### src/rtl/alu_pkg.sv
// rtl/alu_pkg.sv - opcode map, opcode class helpers and sequencer state encoding
package alu_pkg;

    localparam logic [3:0] SEL_TRANSFER   = 4'h0;
    localparam logic [3:0] SEL_INC        = 4'h1;
    localparam logic [3:0] SEL_ADD        = 4'h2;
    localparam logic [3:0] SEL_ADD_INC    = 4'h3;
    localparam logic [3:0] SEL_SUB_BORROW = 4'h4;
    localparam logic [3:0] SEL_SUB        = 4'h5;
    localparam logic [3:0] SEL_DEC        = 4'h6;
    localparam logic [3:0] SEL_TRANSFER_C = 4'h7;
    localparam logic [3:0] SEL_AND        = 4'h8;
    localparam logic [3:0] SEL_OR         = 4'h9;
    localparam logic [3:0] SEL_XOR        = 4'hA;
    localparam logic [3:0] SEL_NOT        = 4'hB;

    typedef enum logic [1:0] {
        ST_IDLE = 2'd0,
        ST_EXEC = 2'd1,
        ST_HOLD = 2'd2
    } seq_state_t;

    function automatic logic is_logic(input logic [3:0] sel);
        return (sel >= SEL_AND) && (sel <= SEL_NOT);
    endfunction

    function automatic logic is_legal(input logic [3:0] sel);
        return sel <= SEL_NOT;
    endfunction

endpackage

### src/rtl/alu_cmd_fifo.sv
// rtl/alu_cmd_fifo.sv - register FIFO holding queued ALU commands
module alu_cmd_fifo #(
    parameter int DEPTH = 4,
    parameter int DW    = 13
) (
    input  logic          clk,
    input  logic          reset_n,
    input  logic          push,
    input  logic [DW-1:0] push_data,
    input  logic          pop,
    output logic [DW-1:0] head,
    output logic          full,
    output logic          empty
);

    localparam int AW = $clog2(DEPTH);
    localparam logic [AW:0] FULL_COUNT = DEPTH[AW:0];

    logic [DW-1:0] mem [DEPTH];
    logic [AW-1:0] wr_ptr;
    logic [AW-1:0] rd_ptr;
    logic [AW:0]   count;
    logic          do_push;
    logic          do_pop;

    assign full    = (count == FULL_COUNT);
    assign empty   = (count == '0);
    assign do_push = push && !full;
    assign do_pop  = pop && !empty;
    assign head    = mem[rd_ptr];

    // Storage needs no reset: empty/count gate every read.
    always_ff @(posedge clk) begin
        if (do_push) begin
            mem[wr_ptr] <= push_data;
        end
    end

    always_ff @(posedge clk or negedge reset_n) begin
        if (!reset_n) begin
            wr_ptr <= '0;
            rd_ptr <= '0;
            count  <= '0;
        end else begin
            if (do_push) begin
                wr_ptr <= wr_ptr + 1'b1;
            end
            if (do_pop) begin
                rd_ptr <= rd_ptr + 1'b1;
            end
            case ({do_push, do_pop})
                2'b10:   count <= count + 1'b1;
                2'b01:   count <= count - 1'b1;
                default: count <= count;
            endcase
        end
    end

endmodule

### src/rtl/alu_cmd_sequencer.sv
// rtl/alu_cmd_sequencer.sv - queues ALU commands, issues one at a time, registers responses
module alu_cmd_sequencer
    import alu_pkg::*;
#(
    parameter int               WIDTH    = 4,
    parameter int               DEPTH    = 4,
    parameter logic [WIDTH-1:0] ACC_INIT = '0
) (
    input  logic             clk,
    input  logic             reset_n,
    input  logic             cmd_valid,
    output logic             cmd_ready,
    input  logic [3:0]       cmd_select,
    input  logic [WIDTH-1:0] cmd_x,
    input  logic [WIDTH-1:0] cmd_y,
    input  logic             cmd_use_acc,
    output logic [WIDTH-1:0] alu_x,
    output logic [WIDTH-1:0] alu_y,
    output logic [3:0]       alu_select,
    input  logic [WIDTH-1:0] alu_out,
    input  logic             alu_c_out,
    output logic             rsp_valid,
    input  logic             rsp_ready,
    output logic [WIDTH-1:0] rsp_out,
    output logic             rsp_c_out,
    output logic             rsp_zero,
    output logic             rsp_err,
    output logic [WIDTH-1:0] acc,
    output logic [7:0]       ops_done
);

    typedef struct packed {
        logic [3:0]       select;
        logic [WIDTH-1:0] x;
        logic [WIDTH-1:0] y;
        logic             use_acc;
    } cmd_t;

    localparam int EW = $bits(cmd_t);

    cmd_t       push_cmd;
    cmd_t       head_cmd;
    logic       fifo_full;
    logic       fifo_empty;
    logic       exec;
    logic       head_legal;
    seq_state_t state;
    seq_state_t next_state;

    assign push_cmd   = '{select: cmd_select, x: cmd_x, y: cmd_y, use_acc: cmd_use_acc};
    assign cmd_ready  = !fifo_full;
    assign exec       = (state == ST_EXEC);
    assign head_legal = is_legal(head_cmd.select);

    alu_cmd_fifo #(
        .DEPTH (DEPTH),
        .DW    (EW)
    ) u_fifo (
        .clk       (clk),
        .reset_n   (reset_n),
        .push      (cmd_valid),
        .push_data (push_cmd),
        .pop       (exec),
        .head      (head_cmd),
        .full      (fifo_full),
        .empty     (fifo_empty)
    );

    always_ff @(posedge clk or negedge reset_n) begin
        if (!reset_n) begin
            state <= ST_IDLE;
        end else begin
            state <= next_state;
        end
    end

    always_comb begin
        next_state = state;
        alu_x      = '0;
        alu_y      = '0;
        alu_select = '0;
        case (state)
            ST_IDLE: begin
                if (!fifo_empty) begin
                    next_state = ST_EXEC;
                end
            end
            ST_EXEC: begin
                alu_select = head_cmd.select;
                alu_y      = head_cmd.y;
                alu_x      = head_cmd.use_acc ? acc : head_cmd.x;
                next_state = ST_HOLD;
            end
            ST_HOLD: begin
                if (rsp_ready) begin
                    next_state = fifo_empty ? ST_IDLE : ST_EXEC;
                end
            end
            default: next_state = ST_IDLE;
        endcase
    end

    // Illegal opcodes still produce a response, but never touch acc or ops_done.
    always_ff @(posedge clk or negedge reset_n) begin
        if (!reset_n) begin
            rsp_valid <= 1'b0;
            rsp_out   <= '0;
            rsp_c_out <= 1'b0;
            rsp_zero  <= 1'b0;
            rsp_err   <= 1'b0;
            acc       <= ACC_INIT;
            ops_done  <= '0;
        end else if (exec) begin
            rsp_valid <= 1'b1;
            rsp_out   <= head_legal ? alu_out : '0;
            rsp_c_out <= head_legal && !is_logic(head_cmd.select) && alu_c_out;
            rsp_zero  <= !head_legal || (alu_out == '0);
            rsp_err   <= !head_legal;
            if (head_legal) begin
                acc      <= alu_out;
                ops_done <= ops_done + 8'd1;
            end
        end else if ((state == ST_HOLD) && rsp_ready) begin
            rsp_valid <= 1'b0;
        end
    end

endmodule

### config.mk
export PLATFORM = ihp-sg13g2
export DESIGN_NAME = alu_cmd_sequencer
export DESIGN_NICKNAME = d
export VERILOG_FILES = /design/src/rtl/alu_pkg.sv /design/src/rtl/alu_cmd_fifo.sv /design/src/rtl/alu_cmd_sequencer.sv
export SDC_FILE = /design/constraint.sdc
export NUM_CORES = 1
export LEC_CHECK = 0
export BUFFER_PORTS_ARGS = -buffer_cell sg13g2_buf_2
export CAP_MARGIN = 20
export CORE_ASPECT_RATIO = 1.5
export CORE_UTILIZATION = 61
export DETAILED_ROUTE_END_ITERATION = 8
export PLACE_DENSITY_LB_ADDON = 0.15
export SLEW_MARGIN = 20
export SYNTH_ARGS = -nofsm -noshare
export SYNTH_HDL_FRONTEND = slang
export SYNTH_HIERARCHICAL = 1
export SYNTH_SLANG_ARGS = --single-unit
### constraint.sdc
create_clock -name clk -period 3.2 [get_ports clk]
set_input_delay 0.48 -clock clk [delete_from_list [all_inputs] [get_ports clk]]
set_output_delay 0.48 -clock clk [all_outputs]
set_load 0.02 [all_outputs]
# == After elaboration in Yosys (flattened, before gate mapping) ==
# Memory sizes are Yosys's and may differ from the RTL's.
# Cells that the tools add are included.
# totals
elab_cells,58
mem_count,1
rom_bits,0
out_inout_bits,33
reg_bits,29
input_bits,22
mem_bits_rw,52
latchBits,0
# classes
mux,14
shifts,0
n_lt_le_gt_ge,2
multipliers,0
eq_ne,7
bitwise,0
n_addsub,5
div,0
n_reduce_logical,18
# memory_table
name,depth,width,read_ports,rd_clocked_by_memory_dff,wr,line,source
u_fifo.mem,4,13,1,0,1,alu_cmd_fifo.sv:19,logic [DW-1:0] mem [DEPTH];
# op_table
operator,n
4-bit two-way mux,5
"8-bit by 1-bit adder with 8-bit output, second input constant",1
1-bit logical AND,6
2-bit one-hot mux with 3 select lines,1
3-bit one-hot mux with 2 select lines,1
1-bit two-way mux,5
"2-bit by 1-bit adder with 2-bit output, second input constant",2
"2-bit by 1-bit equality test with 1-bit output, second input constant",2
"2-bit equality test, second input constant",2
"4-bit greater-or-equal comparator, second input constant",1
"4-bit less-or-equal comparator, second input constant",1
1-bit logical NOT,4
4-bit logical NOT,1
2-bit two-way mux,2
"2-bit inequality test, second input constant",2
2-bit AND reduction,2
2-bit nonzero test,2
"3-bit by 1-bit adder with 3-bit output, second input constant",1
"3-bit equality test, second input constant",1
3-bit logical NOT,1
"3-bit by 1-bit subtractor with 3-bit output, second input constant",1
2-bit logical NOT,1
1-bit logical OR,1

# == Depth between registers and ports, before layout ==
# An unclocked memory read counts as a cell.
# depth
ltp_word,6
mapped_depth,9

# == Cells and area by module ==
# Netlist, hierarchy kept.
# modules_own_cells
mod,area_per_inst_um2,cells_per_inst,n_inst
alu_cmd_fifo,4927.9,177,1
alu_cmd_sequencer,1887.0,104,1

# == Least setup slack after synthesis ==
# No wires, ideal clock.
# synth_timing
path_type,reg2out
from,reg u_fifo.rd_ptr[0]
to,out alu_x[0]
t_arrival_ns,1.121
stages_incl_launch_ff,6
setup_slack_ns,1.599
path_cell_list,dfrbpq_1 -> buf_2 -> buf_2 -> mux4_1 -> nand2b_1 -> a21oi_1
# synth_rtl
element,line,source
from (decl),alu_cmd_fifo.sv:21,logic [AW-1:0] rd_ptr;
from (signal assigned),alu_cmd_fifo.sv:49,rd_ptr <= rd_ptr + 1'b1;
to (decl),alu_cmd_sequencer.sv:17,"output logic [WIDTH-1:0] alu_x,"

==> run_results.csv <==
group,metric,value,unit
finish,diodes,0,
critical_path,crit_required,2.72,ns
detailed_routing,wl_per_cell,26.0,µm
critical_path,start_kind,"register",
finish,nNetsFinal,431,
global_route,antenna_found_initial,0,
critical_path,endpoint_kind,"primary output",
sta,setup_ws,0.948,ns
detailed_routing,wl_metal2,6520,µm
clock_tree,cts_max_level,4,
detailed_routing,dr_wl_metal3,4350,µm
global_route,grt_pass1_wl,17300,µm
detailed_routing,drtIter0Drc,114,
sta,grt_setup_unrepaired,"no",
clock_tree,clockBufferDepth,2,
flow_run,max_cap_violations,0,
detailed_routing,wl_metal4,107,µm
detailed_routing,drc,0,
pwr,p_per_area,520,nW/µm²
global_route,grt_overflow_total,0,
clock_tree,cts_buffers,17,
yosys,yosysUniqueCellTypes,32,
critical_path,arrival,1.77,ns
floorplanning,nWellTaps,0,
floorplanning,die_area,19900,µm²
sta,slew_headroom,82.1,%
clock_tree,cts_tree,"built",
floorplanning,io_pins,55,
yosys,yosysWarnings,4,
global_route,grt_pass1_vias,2561,
clock_tree,cts-root-buf,"buf_4",
finish,multiInputGateArea,2540,µm²
yosys,ys_seq_area_share,58.2,%
clock_tree,cts_sinks,81,
sta,setup-violations-final,0,
global_route,grt_max_degree,17,
detailed_routing,route.antenna.remaining_nets,0,
yosys,synthCells,281,
critical_path,crit_fanout,7,
finish,area_growth,18.5,%
critical_path,r2r.worst_path.cells,5,
finish,fin_util,75.3,%
run_status,failed_checks,"fanout limit",
critical_path,path_class,"reg -> out",
clock_tree,clk_latency,0.34,ns
placement,routabilityCongestion,0.478,
clock_tree,clkTransAtPathRegs,0.03,ns
sta,fin_skew,0.00519,ns
yosys,synth_top_flop_cell,"dfrbpq_1",
placement,portBuffers,54,
detailed_routing,vias,2418,
detailed_routing,wl,11000,µm
sta,fmax,0.444,GHz
yosys,syn_avg_cell_area,24.3,µm²
sta,drv_fanout,1,
sta,worst_pin_slew,0.448,ns
worst_hold_path,worstHoldPathType,"reg -> reg",
yosys,ys_seq_elements,81,
run_status,outcome,"finished, violations left",
floorplanning,die_x,121,µm
yosys,synth_area_leader_cell,"dfrbpq_1",
yosys,synth_top_cell_area_share,58.2,%
finish,seq_area,3970,µm²
global_route,grt.total_usage,8.01,%
clock_tree,hold_buffers,0,
sta,hold_viol,0,
yosys,synthTopCellsByArea,"dfrbpq_1, mux2_1, mux4_1",
placement,place_ws,1.30,ns
yosys,synthesis.area,6810,µm²
pwr,p_leak,222,nW
finish,layout-drive-gt1-share,19.0,%
sta,drv_slew,0,
floorplanning,core-area,10700,µm²
detailed_routing,firstDrtPassIters,4,
worst_hold_path,holdPathStages,1,
clock_tree,ctsResizeCount,0,
floorplanning,die_h,164,µm
finish,num-fill-cells,435,
sta,fin_tns_setup,0,ns
pwr,ir_worst_vdd,4180,µV
placement,dp_hpwl,8420,µm
detailed_routing,via_per_inst,5.73,
sta,min_period,2.25,ns
floorplanning,rows,33,
clock_tree,postCtsSetupRepairBufs,0,
sta,period_share,70.4,%
floorplanning,start_util,63.6,%
==> power breakdown <==
group	total [W]	internal, W	switching (W)
clock network	0.000663	0.000391	0.000272
logic	0.00127	0.000705	0.000570
registers	0.00226	0.00205	0.000214
total	0.00420	0.00314	0.00106
==> critical path: stages, from the launching register on <==
cell	delay, ns
dfrbpq_1	0.31
buf_1	0.27
buf_1	0.33
mux4_1	0.31
nand2b_1	0.04
a21oi_1	0.06
buf_2	0.11
==> flip-flops by register name (all words and copies together) (netlist names) <==
name	cells
u_fifo/mem	52
state	2
u_fifo/wr_ptr	2
rsp_c_out	1
rsp_zero	1
rsp_err	1
rsp_out	4
ops_done	8
u_fifo/count	3
u_fifo/rd_ptr	2
acc	4
rsp_valid	1
==> worst paths after layout <==
kind | from | endpoint | slack [ns]
worst max-delay path | u_fifo/rd_ptr[0]$_DFFE_PN0P_ | alu_x[1] | 0.95
worst min-delay path | ops_done[7]$_DFFE_PN0P_ | ops_done[7]$_DFFE_PN0P_ | 0.28
worst max register to register | u_fifo/count[2]$_DFFE_PN0P_ | u_fifo/mem[3][8]$_DFFE_PP_ | 1.82
worst min register to register | ops_done[7]$_DFFE_PN0P_ | ops_done[7]$_DFFE_PN0P_ | 0.28
max in group asynchronous | reset_n | state[0]$_DFFE_PN0P_ | 2.51
min in group asynchronous | reset_n | u_fifo/rd_ptr[1]$_DFFE_PN0P_ | 0.40
==> area by class of cell <==
| class | instances | share of cell area (%) |
|---|---|---|
| flip-flops and latches | 81 | 49.2 |
| multi-input cells | 172 | 31.5 |
| repair buffers | 74 | 7.87 |
| clock buffers | 17 | 4.86 |
| tie cells | 52 | 4.68 |
| clock inverters | 15 | 1.01 |
| inverters | 11 | 0.967 |
==> synthesized netlist by cell type, types with 3 or more instances <==
library cell   n
nor2b_1        3
nor3_1         5
o21ai_1       10
nor4_1         4
buf_8          5
buf_2          5
xnor2_1        8
nand2_1       14
buf_1          4
a21oi_1       11
mux2_1        57
mux4_1        13
nand2b_1      10
and2_1        11
xor2_1         3
inv_1          9
nand2_2        3
nor2_1         4
dfrbpq_1      81
nand3_1        5
==> layer usage <==
metal | part of all wire [%] | vias to the layer above | global-route usage (%)
Metal3 | 40 | 22 | 11.3
Metal1 | - | 1284 | -
Metal4 | 0.97 | 0 | 0
Metal5 | 0 | - | 0
Metal2 | 59 | 1112 | 21.9
==> per-stage QoR <==
step	hold slack, ns	power, W	instance area (µm²)	instances
after floorplan	0.270	0.00323	7190	332
after global placement	0.267	0.00352	7600	390
after detailed placement	0.267	0.00356	7600	390
after CTS	0.281	0.00423	8070	422
after global routing	0.298	0.00440	8070	422
final	0.279	0.00420	8070	422
==> placed cells by master (no fill, tap or decap), types with 10 or more instances in the layout <==
cell type | synthesis | routed
inv_1 | 9 | 24
a21oi_1 | 11 | 11
buf_1 | 4 | 20
tiehi | 1 | 52
mux2_1 | 57 | 57
nand2b_1 | 10 | 10
mux4_1 | 13 | 13
o21ai_1 | 10 | 10
nand2_1 | 14 | 14
dfrbpq_1 | 81 | 81
buf_8 | 5 | 16
and2_1 | 11 | 11
buf_2 | 5 | 54
==> cells by family (layout without fill, tap and decap cells) <==
logic type / after synthesis / count (layout) / synth area share, %
flip-flops: 81 / 81 / 58.2
multiplexers: 70 / 70 / 22.4
AND/OR/NAND/NOR: 69 / 69 / 9.50
buffers and inverters: 27 / 117 / 4.39
AO/OA/AOI/OAI: 22 / 22 / 2.98
XOR/XNOR: 11 / 11 / 2.34
other: 1 / 52 / 0.106
No activity file was read; power rests on OpenSTA's default activity.
